--- src/rtl/ctr_cfg_pkg.sv ---
// rtl/ctr_cfg_pkg.sv - shared types, mask bit positions and step ordering for ctr_cfg_arb
package ctr_cfg_pkg;

    typedef enum logic [2:0] {
        IDLE = 3'd0,
        OFF  = 3'd1,
        FRQ  = 3'd2,
        PHS  = 3'd3,
        CTR  = 3'd4,
        ACK  = 3'd5
    } ctr_cfg_state_t;

    localparam int M_PHS = 0;
    localparam int M_FRQ = 1;
    localparam int M_CTR = 2;

    // Next step of the fixed write order OFF -> FRQ -> PHS -> CTR -> ACK,
    // skipping steps whose mask condition does not hold.
    function automatic ctr_cfg_state_t next_step(
        input ctr_cfg_state_t cur,
        input logic [2:0]     mask,
        input logic           quiesce
    );
        ctr_cfg_state_t nxt;
        nxt = ACK;
        case (cur)
            IDLE: begin
                if (mask[M_CTR] && quiesce) nxt = OFF;
                else if (mask[M_FRQ])       nxt = FRQ;
                else if (mask[M_PHS])       nxt = PHS;
                else if (mask[M_CTR])       nxt = CTR;
                else                        nxt = ACK;
            end
            OFF: begin
                if (mask[M_FRQ])      nxt = FRQ;
                else if (mask[M_PHS]) nxt = PHS;
                else if (mask[M_CTR]) nxt = CTR;
                else                  nxt = ACK;
            end
            FRQ: begin
                if (mask[M_PHS])      nxt = PHS;
                else if (mask[M_CTR]) nxt = CTR;
                else                  nxt = ACK;
            end
            PHS: begin
                if (mask[M_CTR]) nxt = CTR;
                else             nxt = ACK;
            end
            CTR:     nxt = ACK;
            default: nxt = IDLE;
        endcase
        return nxt;
    endfunction

endpackage

--- src/rtl/ctr_cfg_arb_rr_arb2.sv ---
// rtl/ctr_cfg_arb_rr_arb2.sv - two-input round-robin picker
module rr_arb2 (
    input  logic [1:0] req_i,
    input  logic       ptr_i,
    input  logic       upd_i,
    output logic       gnt_o,
    output logic       vld_o
);

    // A lone requester always wins; a tie goes to the pointer's preference.
    // upd_i marks the cycle in which the caller is able to take a grant.
    always_comb begin
        gnt_o = 1'b0;
        case (req_i)
            2'b01:   gnt_o = 1'b0;
            2'b10:   gnt_o = 1'b1;
            2'b11:   gnt_o = ptr_i;
            default: gnt_o = 1'b0;
        endcase
        vld_o = upd_i & (|req_i);
    end

endmodule

--- src/rtl/ctr_cfg_arb.sv ---
// rtl/ctr_cfg_arb.sv - two-requester counter programming sequencer
module ctr_cfg_arb
    import ctr_cfg_pkg::*;
#(
    parameter bit QUIESCE = 1'b1
) (
    input  logic             clk_cog,
    input  logic             res,
    input  logic [1:0]       req,
    input  logic [1:0][2:0]  req_mask,
    input  logic [1:0][31:0] req_ctr,
    input  logic [1:0][31:0] req_frq,
    input  logic [1:0][31:0] req_phs,
    output logic [1:0]       ack,
    output logic             busy,
    output logic             gnt,
    output logic             setctr,
    output logic             setfrq,
    output logic             setphs,
    output logic [31:0]      data
);

    ctr_cfg_state_t state_q, state_d;
    logic           gnt_q, gnt_d;
    logic           ptr_q, ptr_d;
    logic [2:0]     mask_q, mask_d;
    logic [31:0]    ctr_q, ctr_d;
    logic [31:0]    frq_q, frq_d;
    logic [31:0]    phs_q, phs_d;

    logic           arb_gnt;
    logic           arb_vld;

    rr_arb2 u_arb (
        .req_i (req),
        .ptr_i (ptr_q),
        .upd_i (state_q == IDLE),
        .gnt_o (arb_gnt),
        .vld_o (arb_vld)
    );

    // State, grant, pointer and operand shadows; reset abandons any sequence.
    always_ff @(posedge clk_cog) begin
        if (res) begin
            state_q <= IDLE;
            gnt_q   <= 1'b0;
            ptr_q   <= 1'b0;
            mask_q  <= 3'b000;
            ctr_q   <= 32'h0;
            frq_q   <= 32'h0;
            phs_q   <= 32'h0;
        end else begin
            state_q <= state_d;
            gnt_q   <= gnt_d;
            ptr_q   <= ptr_d;
            mask_q  <= mask_d;
            ctr_q   <= ctr_d;
            frq_q   <= frq_d;
            phs_q   <= phs_d;
        end
    end

    // Grant and latch operands in IDLE, then walk the masked write order.
    always_comb begin
        state_d = state_q;
        gnt_d   = gnt_q;
        ptr_d   = ptr_q;
        mask_d  = mask_q;
        ctr_d   = ctr_q;
        frq_d   = frq_q;
        phs_d   = phs_q;
        case (state_q)
            IDLE: begin
                if (arb_vld) begin
                    gnt_d   = arb_gnt;
                    mask_d  = req_mask[arb_gnt];
                    ctr_d   = req_ctr[arb_gnt];
                    frq_d   = req_frq[arb_gnt];
                    phs_d   = req_phs[arb_gnt];
                    state_d = next_step(IDLE, req_mask[arb_gnt], QUIESCE);
                end
            end
            ACK: begin
                ptr_d   = ~gnt_q;
                state_d = IDLE;
            end
            default: begin
                state_d = next_step(state_q, mask_q, QUIESCE);
            end
        endcase
    end

    // Moore decode of strobes, data and ack; data is zero whenever no strobe fires.
    always_comb begin
        ack    = 2'b00;
        setctr = 1'b0;
        setfrq = 1'b0;
        setphs = 1'b0;
        data   = 32'h0;
        case (state_q)
            OFF: begin
                setctr = 1'b1;
                data   = 32'h0;
            end
            FRQ: begin
                setfrq = 1'b1;
                data   = frq_q;
            end
            PHS: begin
                setphs = 1'b1;
                data   = phs_q;
            end
            CTR: begin
                setctr = 1'b1;
                data   = ctr_q;
            end
            ACK: begin
                ack[gnt_q] = 1'b1;
            end
            default: begin
                ack = 2'b00;
            end
        endcase
    end

    assign busy = (state_q != IDLE);
    assign gnt  = busy ? gnt_q : 1'b0;

endmodule
--- config.mk ---
export PLATFORM = asap7
export DESIGN_NAME = ctr_cfg_arb
export DESIGN_NICKNAME = d
export VERILOG_FILES = /design/src/rtl/ctr_cfg_pkg.sv /design/src/rtl/ctr_cfg_arb_rr_arb2.sv /design/src/rtl/ctr_cfg_arb.sv
export SDC_FILE = /design/constraint.sdc
export NUM_CORES = 1
export LEC_CHECK = 0
export BUFFER_PORTS_ARGS = -buffer_cell BUFx2_ASAP7_75t_R
export CORE_ASPECT_RATIO = 0.75
export CORE_UTILIZATION = 45
export CORNER = BC
export DETAILED_ROUTE_END_ITERATION = 7
export GPL_ROUTABILITY_DRIVEN = 0
export PLACE_DENSITY_LB_ADDON = 0.08
export SLEW_MARGIN = 10
export SYNTH_ARGS = -nofsm -noshare
export SYNTH_HDL_FRONTEND = slang
export SYNTH_SLANG_ARGS = --single-unit
--- constraint.sdc ---
# times in ps, capacitances in fF
create_clock -name clk_cog -period 181 [get_ports clk_cog]
set_input_delay 36.2 -clock clk_cog [delete_from_list [all_inputs] [get_ports clk_cog]]
set_output_delay 36.2 -clock clk_cog [all_outputs]
set_load 5 [all_outputs]
Word level (Yosys, flattened, before mapping). Cells that the tools add are included.

Register bits: 104. Bits in latches: 0. Bits in writable memories: 0. Memory bits (read-only): 0. Bits of input ports: 202. Output and inout bits: 39. Word-level logic and storage cells: 52. Memories: 0.

Add/sub/neg operators: 0. Multipliers: 0. Divide/modulo/power cells: 0. Order comparisons: 3. Eq/ne operators: 8. Shifts and indexed selects: 0. Mux-type cells: 26. Bitwise operators: 2. Reductions and logical operators: 6.

Operators by type and width (count): two-way mux 32 bit (6); one-hot mux 32 bit (3 select lines) (1); two-way mux 3 bit (8); one-hot mux 3 bit (4 select lines) (1); equality test 3 x 2 -> 1 bit, second input constant (2); equality test 3 bit, second input constant (2); two-way mux 1 bit (6); one-hot mux 3 bit (2 select lines) (1); equality test 2 bit, second input constant (2); less-than comparator 1 x 2 -> 1 bit, second input constant (2); OR reduction 2 bit (2); equality test 3 x 1 -> 1 bit, second input constant (1); zero test 3 bit (1); nonzero test 3 bit (1); two-way mux 2 bit (1); inequality test 2 bit, second input constant (1); one-hot mux 1 bit (2 select lines) (1); AND reduction 2 bit (1); AND 1 bit (1); demux 1 bit (select 1 bit) (1); >= comparator 1 bit, second input constant (1); logical AND 1 bit (1); inverter 1 bit (1).

Logic depth before layout (Yosys ltp). Gate-level depths: netlist of run 1.

Depth after elaboration: 9. Gate-level depth with buffers: 7. Mapped depth without buffers: 5.

By module. A second synthesis of run 1 with hierarchy kept.

Cells, all modules: 751. Area, all modules: 92.000 um2.

Modules (own cells, without submodules): ctr_cfg_arb (times used 1, cells an instance 748, area an instance 91.752 um2); rr_arb2 (times used 1, cells an instance 3, area an instance 0.248 um2).

Worst setup path after synthesis of run 1. OpenSTA, ideal clock, no wires.

Path kind: register -> output. Start: register state_q[1]. End: output port data[10]. Arrival time: 172.9 ps. Path slack: -28.1 ps. Cell stages (with the launch flop): 6. Cells stage by stage: DFFHQNx1 > INVx1 > OR3x1 > BUFx2 > BUFx2 > OAI22x1.

Word-level cells in the longest chain between the ends: 2.

Ends and longest elaborated chain: start: declaration (line ctr_cfg_arb.sv:23) `ctr_cfg_state_t state_q, state_d;`; start signal: assignment (line ctr_cfg_arb.sv:53) `state_q <= state_d;`; equality test 3 bit or equality test 3 x 2 -> 1 bit (tied branches) (line ctr_cfg_arb.sv:100) `case (state_q)`; one-hot mux 32 bit (3 select lines) (*) (line ctr_cfg_arb.sv:100); end: declaration (line ctr_cfg_arb.sv:20) `output logic [31:0] data`.

Mark *: on every way between the ends. The rest lies on a longest branch, timed or not.

Worst setup path after layout of run 1.
Start: register state_q[0]. End: output port data[23].

Same word-level chain as after synthesis.

==> impl_metrics.tcl, run 1 <==
set metrics [dict create \
    status "finished, violations left" \
    violations "setup timing" \
    die_h_um 14.3 \
    timing.max_cap.violations 0 \
    fp-row-count 45 \
    ys_seq_area_share_pct 33.6 \
    avgSynthCellArea_um2 0.124 \
    p_sw_share_pct 37.5 \
    r2r_start "state_q[0]" \
    core-area_um2 198 \
    portBuffers 240 \
    dieArea_um2 262 \
    switchingPower_mw 2.45 \
    startpoint_type "flip-flop" \
    post-route-min-period_ps 242 \
    layout.cells.most_common "BUFx2" \
    worstMarginPinSlew_ps 122 \
    drv_slew 0 \
    most-common-layout-cells "205 x BUFx2, 128 x AO21x1, 103 x AND3x1, 102 x DFFHQNx1, 101 x NAND2x1" \
    routed_wl_um 2670 \
    end_kind "output port" \
    hp-class "in -> reg" \
    layout.nets 1184 \
    dp.cells 1019 \
    yosysWarnings 1 \
    power_density_nw_per_um2 54400 \
    setup_viol 141 \
    dp_hpwl_um 1890 \
    whs_path_depth 3 \
    ys_async_sr_fraction_pct 0 \
    ioPinCount 241 \
    h-tree-depth 3 \
    cts_buffers 9 \
    drtAntennaViolNets 0 \
    arrival_ps 206 \
    vias 8179 \
    grt_max_degree 67 \
    holdWs_ps 4.63 \
    irDropWorstVdd_v 0.0187 \
    p_int_mw 4.09 \
    synth_top_area_share_pct 33.6 \
    fin_util_pct 60.7 \
    syn_nets 929 \
    power_leakage_nw 82.5 \
    drtPass1Iterations 5 \
    cts.sinks 104 \
    synthTopCellsByArea "DFFHQNx1 34%, AO21x1 13%, OA211x2 13%" \
    initial_utilization_pct 45.5 \
    cp.required_ps 145 \
    fin_skew_ps 3.33 \
    yosysTopAreaCell "DFFHQNx1" \
    drive_gt1_share_pct 50.5 \
    power_frac_clock_pct 8.4 \
    route.detailed.drc 0 \
    finalHoldViolations 0 \
    reg2reg_depth 10 \
    syn_area_um2 90.3 \
    drt_iter0_markers 253 \
    grt_usage_pct 11.4 \
    synth_cell_types 28 \
    reg2reg_setup_slack_ps -38 \
    num_antenna_cells 0 \
    cts_tree "built" \
    r2r-end "phs_q[16]" \
    rsz0062_at_grt "yes" \
    fmax_ghz 4.13 \
    area_growth_pct 33.4 \
    timing.final.ws_setup_ps -61.1 \
    ys_seq_elements 104 \
    routedWlPerCell_um 2.47 \
    syn_inst 727 \
    num-fill-cells 1097 \
    clk_pin_slew_ps 24 \
    crit_fanout 7 \
    grt_pass1_wl_um 3860 \
    final_cell_count_no_fill 1077 \
    overflow 0 \
    period_share_pct 134 \
    seq_power_share_pct 29.2 \
    ctsLongestPathBuffers 2 \
    cts-root-buf "BUFx4" \
    slew_headroom_pct 62.0 \
    min_to "ptr_q" \
    yosys_most_used_dff "DFFHQNx1" \
    viasPerCell 7.59 \
    combPwrFrac_pct 62.4 \
    die_w_um 18.4 \
    hp-start "res" \
    clock_latency_ps 50 \
    first_global_vias 7392 \
    worstSetupPathType "reg -> out" \
]
## per-layer routing
layer,global-route usage (%),routed length [um],vias up
M3,18.4,1080,609
M4,3.71,282,129
M1,-,-,3142
M2,30.2,1180,4297
M5,4.10,131,2
M7,0,0,-
M6,0,0,0
## sequential cells by signal, summed over array words and instances, names as in the netlist
signal,cells
phs_q,32
mask_q,3
gnt_q,1
ctr_q,32
ptr_q,1
state_q,3
frq_q,32
## power by group through the flow
stage                     Combinational (mW)  Sequential, mW  Clock [mW]
after floorplan                         2.64            1.90           0
after global placement                  3.02            1.95           0
after detailed placement                3.04            1.94           0
after CTS                               3.41            1.90       0.551
after global routing                    4.21            1.93       0.575
final                                   4.08            1.91       0.551
## cell usage after synthesis (all sizes together) (2+ instances only)
cell,instances
INV,9
OR3,5
AND2,37
NOR2,3
NAND2,103
OA211,100
DFFHQN,104
AND4,2
AOI21,2
OAI22,32
BUF,80
AND3,104
AO21,135
AO221,2
OA21,2
## cell families after synthesis
logic type / after synthesis / synth area share, %
AO/OA/AOI/OAI: 277 / 32.7
XOR/XNOR: 1 / 0.178
buffers and inverters: 89 / 8.40
flip-flops: 104 / 33.6
AND/OR/NAND/NOR: 256 / 25.2
## timing repair
item / 4_1_cts / 5_1_grt
pin swaps: 1 / 4
gates cloned: 10 / 20
hold buffers: 1 / 0
endpoints found under the setup margin: 46 / 141
resized for setup: 76 / 67
hold endpoints to repair: 1 / 0
setup buffers: 6 / 6
## stage by stage
step / setup WS (ps) / cell area [um^2] / power [mW] / TNS [ps]
global placement: -6.71 / 109 / 4.97 / -81.2
finish: -61.1 / 120 / 6.54 / -4767
global route: -67.0 / 120 / 6.72 / -5449
floorplan: -0.844 / 90.6 / 4.53 / -21.4
detailed placement: -6.67 / 109 / 4.98 / -158
CTS: -59.2 / 114 / 5.86 / -3142
## worst max-delay path, cell delays in order, from the launching register on
cell and delay [ps]:
DFFHQNx2 49, BUFx6f 20, BUFx6f 17, AND2x4 14
AO21x2 21, OAI22x1 12, BUFx3 19
## worst max-delay path by stage
stage                     startpoint  endpoint  slack [ps]  cells past startpoint
after global routing      state_q[0]  data[12]         -67                      6
after detailed placement  state_q[0]  data[23]          -7                      5
final                     state_q[0]  data[23]         -61                      6
after CTS                 state_q[0]  data[12]         -59                      6
after global placement    state_q[0]  data[20]          -7                      5
after floorplan           state_q[0]   data[0]        -0.8                      5
## final cells by class
cell class | count | area (um^2) | share of cell area (%)
flip-flops and latches | 104 | 30.4 | 25.2
well taps | 90 | 2.62 | 2.18
repair buffers | 319 | 30.8 | 25.6
multi-input cells | 539 | 54.1 | 44.9
clock buffers | 12 | 1.55 | 1.28
inverters | 9 | 0.510 | 0.424
clock inverters | 4 | 0.408 | 0.339
No activity file was read; power rests on OpenSTA's default activity.
==> inputs of run 2 (changes only) <==
==> constraint.sdc (replaced) <==
# times in ps, capacitances in fF
create_clock -name clk_cog -period 205 [get_ports clk_cog]
set_input_delay 41 -clock clk_cog [delete_from_list [all_inputs] [get_ports clk_cog]]
set_output_delay 41 -clock clk_cog [all_outputs]
set_load 5 [all_outputs]
==> impl_metrics.tcl, run 2 (synthesis gave the netlist of run 1 again) <==
set metrics [dict create \
    drt_iter0_markers 206 \
    cts_tree "built" \
    grt_max_degree 41 \
    drv_slew 0 \
    die_w_um 18.4 \
    vias 8330 \
    viasPerCell 7.76 \
    violations "setup timing" \
    core-area_um2 198 \
    pre_cts_ws_ps 4.48 \
    clock_latency_ps 51 \
    cp.required_ps 164 \
    holdWs_ps 8.74 \
    ioPinCount 241 \
    fmax_ghz 4.01 \
    path_cells "BUFx4, AND2x2, AO21x1, OAI22x1, BUFx3" \
    num-fill-cells 1061 \
    crit_family "flip-flops" \
    drtPass1Iterations 4 \
    portBuffers 240 \
    fin_util_pct 60.2 \
    fin_skew_ps 4.06 \
    end_kind "output port" \
    finalHoldViolations 0 \
    cts-root-buf "BUFx4" \
    most-common-layout-cells "202 x BUFx2, 131 x AO21x1, 103 x AND3x1, 103 x DFFHQNx1, 101 x NAND2x1" \
    dp_hpwl_um 1920 \
    hp-class "in -> reg" \
    dieArea_um2 262 \
    routed_wl_um 2690 \
    cts.sinks 104 \
    grt_pass1_wl_um 3860 \
    final_cell_count_no_fill 1073 \
    num_antenna_cells 0 \
    initial_utilization_pct 45.5 \
    layout.nets 1180 \
    period_share_pct 122 \
    setup_viol 139 \
    status "finished, violations left" \
    routedWlPerCell_um 2.51 \
    clk_pin_slew_ps 25 \
    die_h_um 14.3 \
    worstMarginPinSlew_ps 93.6 \
    h-tree-depth 3 \
    power_leakage_nw 80.5 \
    arrival_ps 209 \
    route.detailed.drc 0 \
    worstSetupPathType "reg -> out" \
    crit_fanout 13 \
    cts_buffers 9 \
    cp_slowest_cell "DFFHQNx2" \
    drive_gt1_share_pct 49.7 \
    timing.max_cap.violations 0 \
    reg.largest.list "ctr_q: 32 flops, frq_q: 32 flops, phs_q: 32 flops" \
    irDropWorstVdd_v 0.0190 \
    fp-row-count 45 \
    area_growth_pct 32.2 \
    overflow 0 \
    dp.cells 1013 \
    detailed_place.area_um2 107 \
    grt_usage_pct 11.3 \
    ctsLongestPathBuffers 2 \
    timing.final.ws_setup_ps -44.6 \
    fin_area_um2 119 \
    drtAntennaViolNets 0 \
    layout.cells.most_common "BUFx2" \
    slew_headroom_pct 70.8 \
    cp_slowest_stage_delay_ps 52 \
    first_global_vias 7445 \
    startpoint_type "flip-flop" \
    power_density_nw_per_um2 47100 \
    post-route-min-period_ps 250 \
    rsz0062_at_grt "yes" \
    worst-path-buf-inv 2 \
]
## run 2: cell count changes in the layout (fill, tap and decap cells not counted), sizes merged
| cell | change |
|---|---|
| CKINVDC | +2 |
| INV | -1 |
| BUF | -5 |
## run 2: where the power goes
| part | internal, mW | leakage (nW) | switching [mW] |
|---|---|---|---|
| combinational | 1.88 | 62.1 | 1.55 |
| sequential | 1.39 | 16.8 | 0.305 |
| clock | 0.204 | 1.64 | 0.289 |
| total | 3.48 | 80.5 | 2.14 |
## run 2: routing by layer
layer	part of all wire (%)	global-route usage [%]	wire length (um)
M3	40	18.2	1080
M5	4.8	4.10	128
M7	0	0	0
M2	43	29.6	1150
M6	0	0	0
M4	12	4.13	323
## run 2: cell type report
| cell class | instances | area [um^2] | area share [%] |
|---|---|---|---|
| Clock buffer | 11 | 1.47 | 1.23 |
| Clock inverter | 5 | 0.933 | 0.782 |
| Inverter | 9 | 0.510 | 0.428 |
| Multi-Input combinational cell | 539 | 53.8 | 45.1 |
| Sequential cell | 104 | 30.3 | 25.4 |
| Tap cell | 90 | 2.62 | 2.20 |
| Timing Repair Buffer | 315 | 29.6 | 24.8 |
## run 2: metrics by stage
step / TNS, ps / total power, mW
finish: -2500 / 5.62
global route: -3089 / 5.77
CTS: -1901 / 4.99
detailed placement: 0 / 4.30
global placement: 0 / 4.30
floorplan: -125 / 3.97
## run 2: timing repair
action / in CTS / in global routing
setup endpoints to repair: 39 / 138
gates cloned: 3 / 24
hold buffers: 1 / 0
pin swaps: 5 / 2
gates resized for setup: 74 / 61
setup buffers: 10 / 6
endpoints found under the hold margin: 1 / 0
## run 2: final timing paths
path | start | end | slack, ps | cells past startpoint
worst max-delay path | state_q[0] | data[11] | -45 | 5
worst min-delay path | res | ptr_q | 9 | 3
worst max register to register | state_q[0] | phs_q[19] | -18 | 9
worst min register to register | ptr_q | ptr_q | 47 | 1
## run 2: worst register-to-register path: stages (launching register included)
cell	delay, ps
DFFHQNx2	51
BUFx6f	18
BUFx3	15
BUFx3	12
AND3x4	24
INVx6	11
OR2x6	28
BUFx12f	26
NAND2x1	10
OA211x2	20
==> inputs of run 3 (changes only) <==
==> constraint.sdc (replaced) <==
# times in ps, capacitances in fF
create_clock -name clk_cog -period 315 [get_ports clk_cog]
set_input_delay 63 -clock clk_cog [delete_from_list [all_inputs] [get_ports clk_cog]]
set_output_delay 63 -clock clk_cog [all_outputs]
set_load 5 [all_outputs]
==> impl_metrics.tcl, run 3 (synthesis gave the netlist of run 1 again) <==
set metrics [dict create \
    status "finished, final reports clean" \
    path_cells "INVx1, OR3x1, BUFx6f, OAI22x1, BUFx2" \
    multiInputGateArea_um2 52.5 \
    die_w_um 18.4 \
    tns_ps 0 \
    period_share_pct 97.8 \
    power_leakage_nw 67.2 \
    h-tree-depth 3 \
    cts_tree "built" \
    grt_max_degree 63 \
    cts.sinks 104 \
    clk_pin_slew_ps 24 \
    layout.nets 1121 \
    cts_buffers 9 \
    grt_pass1_wl_um 3690 \
    ioPinCount 241 \
    rsz0062_at_grt "no" \
    fp-row-count 45 \
    startpoint_type "flip-flop" \
    end_kind "output port" \
    cp.required_ps 252 \
    r2r_start "state_q[0]" \
    cts-root-buf "BUFx4" \
    wl_m4_um 290 \
    routed_wl_um 2430 \
    drive_gt1_share_pct 45.9 \
    clock_latency_ps 51 \
    die_h_um 14.3 \
    worstSetupPathType "reg -> out" \
    overflow 0 \
    first_global_vias 7097 \
    initial_utilization_pct 45.5 \
    viasPerCell 7.66 \
    hp-start "res" \
    cts_resized 1 \
    arrival_ps 245 \
    seq_area_um2 30.3 \
    detailed_place.area_um2 106 \
    power_density_nw_per_um2 28600 \
    m3_length_um 928 \
    dp_hpwl_um 1820 \
    reg2reg_setup_slack_ps 61 \
    most-common-layout-cells "241 x BUFx2, 135 x AO21x1, 104 x DFFHQNx1, 103 x AND3x1" \
    timing.max_cap.violations 0 \
    reg2reg_depth 7 \
    drtPass1Iterations 4 \
    cp_slowest_cell "DFFHQNx1" \
    routedWlPerCell_um 2.39 \
    vias 7764 \
    fmax_ghz 3.24 \
    cts_setup_buffers 0 \
    core-area_um2 198 \
    area_growth_pct 20.0 \
    dp.cells 998 \
    hp-class "in -> reg" \
    worstMarginPinSlew_ps 169 \
    portBuffers 240 \
    cp-endpoint "data[30]" \
    irDropWorstVdd_v 0.0109 \
    fin_util_pct 54.7 \
    post-route-min-period_ps 308 \
    cp_slowest_stage_delay_ps 53 \
    finalHoldViolations 0 \
    fin_area_um2 108 \
    fin_skew_ps 3.87 \
    setup_viol 0 \
    layout.cells.most_common "BUFx2" \
    drv_slew 0 \
    final_cell_count_no_fill 1014 \
    reg.largest.list "ctr_q: 32 flops, frq_q: 32 flops, phs_q: 32 flops" \
    crit_fanout 34 \
    grt_usage_pct 10.9 \
    num_antenna_cells 0 \
    drtAntennaViolNets 0 \
    drt_iter0_markers 300 \
    num-fill-cells 1084 \
    crit_start "state_q[1]" \
    ctsLongestPathBuffers 2 \
    cts_hold_buf 0 \
    r2r-end "ctr_q[29]" \
    dieArea_um2 262 \
    route.detailed.drc 0 \
    slew_headroom_pct 47.3 \
    wirelength_m2_um 1100 \
]
==> run 3: cell types whose count changed in the layout (fill, tap and decap cells not counted), sizes merged <==
cell	before	now
CKINVDC	2	1
INV	12	11
OR2	6	1
BUF	326	274
==> run 3: worst min-delay path by stage <==
stage	to	cells after the start
after floorplan	ptr_q	1
after global placement	ptr_q	1
after detailed placement	ptr_q	1
after CTS	ptr_q	2
after global routing	ptr_q	2
final	ptr_q	2
==> run 3: stage by stage <==
step	setup WS, ps	total power, mW	hold WS (ps)
CTS	11.1	3.10	18.2
finish	6.80	3.10	19.4
global route	2.37	3.20	16.5
floorplan	79.1	2.59	40.3
detailed placement	55.3	2.76	45.6
global placement	55.1	2.75	45.7
==> run 3: metal layers <==
metal,vias up,share of wire [%],GRT usage [%]
M1,3011,-,-
M2,4056,45,29.1
M3,577,38,16.6
M4,120,12,4.67
M5,0,4.6,3.61
M6,0,0,0
M7,-,0,0
==> run 3: where the power goes <==
| part | leakage (nW) | internal [mW] | total (mW) | switching, mW |
|---|---|---|---|---|
| Combinational | 48.5 | 0.787 | 1.66 | 0.873 |
| Sequential | 16.7 | 0.903 | 1.09 | 0.186 |
| Clock | 1.97 | 0.172 | 0.353 | 0.181 |
| Total | 67.2 | 1.86 | 3.10 | 1.24 |
==> run 3: critical path: cells and delay by family (launching register included) <==
family	cells	cell delay [ps]
AOI/OAI and AO/OA	1	18
buffers and inverters	3	79
DFF	1	53
and+or+nand+nor	1	27
==> run 3: final cells by class <==
class                   count  share of cell area (%)
clock buffers              13                    1.83
clock inverters             3                   0.471
inverters                   9                   0.444
multi-input cells         534                    48.5
flip-flops and latches    104                    28.0
well taps                  90                    2.42
repair buffers            261                    18.3
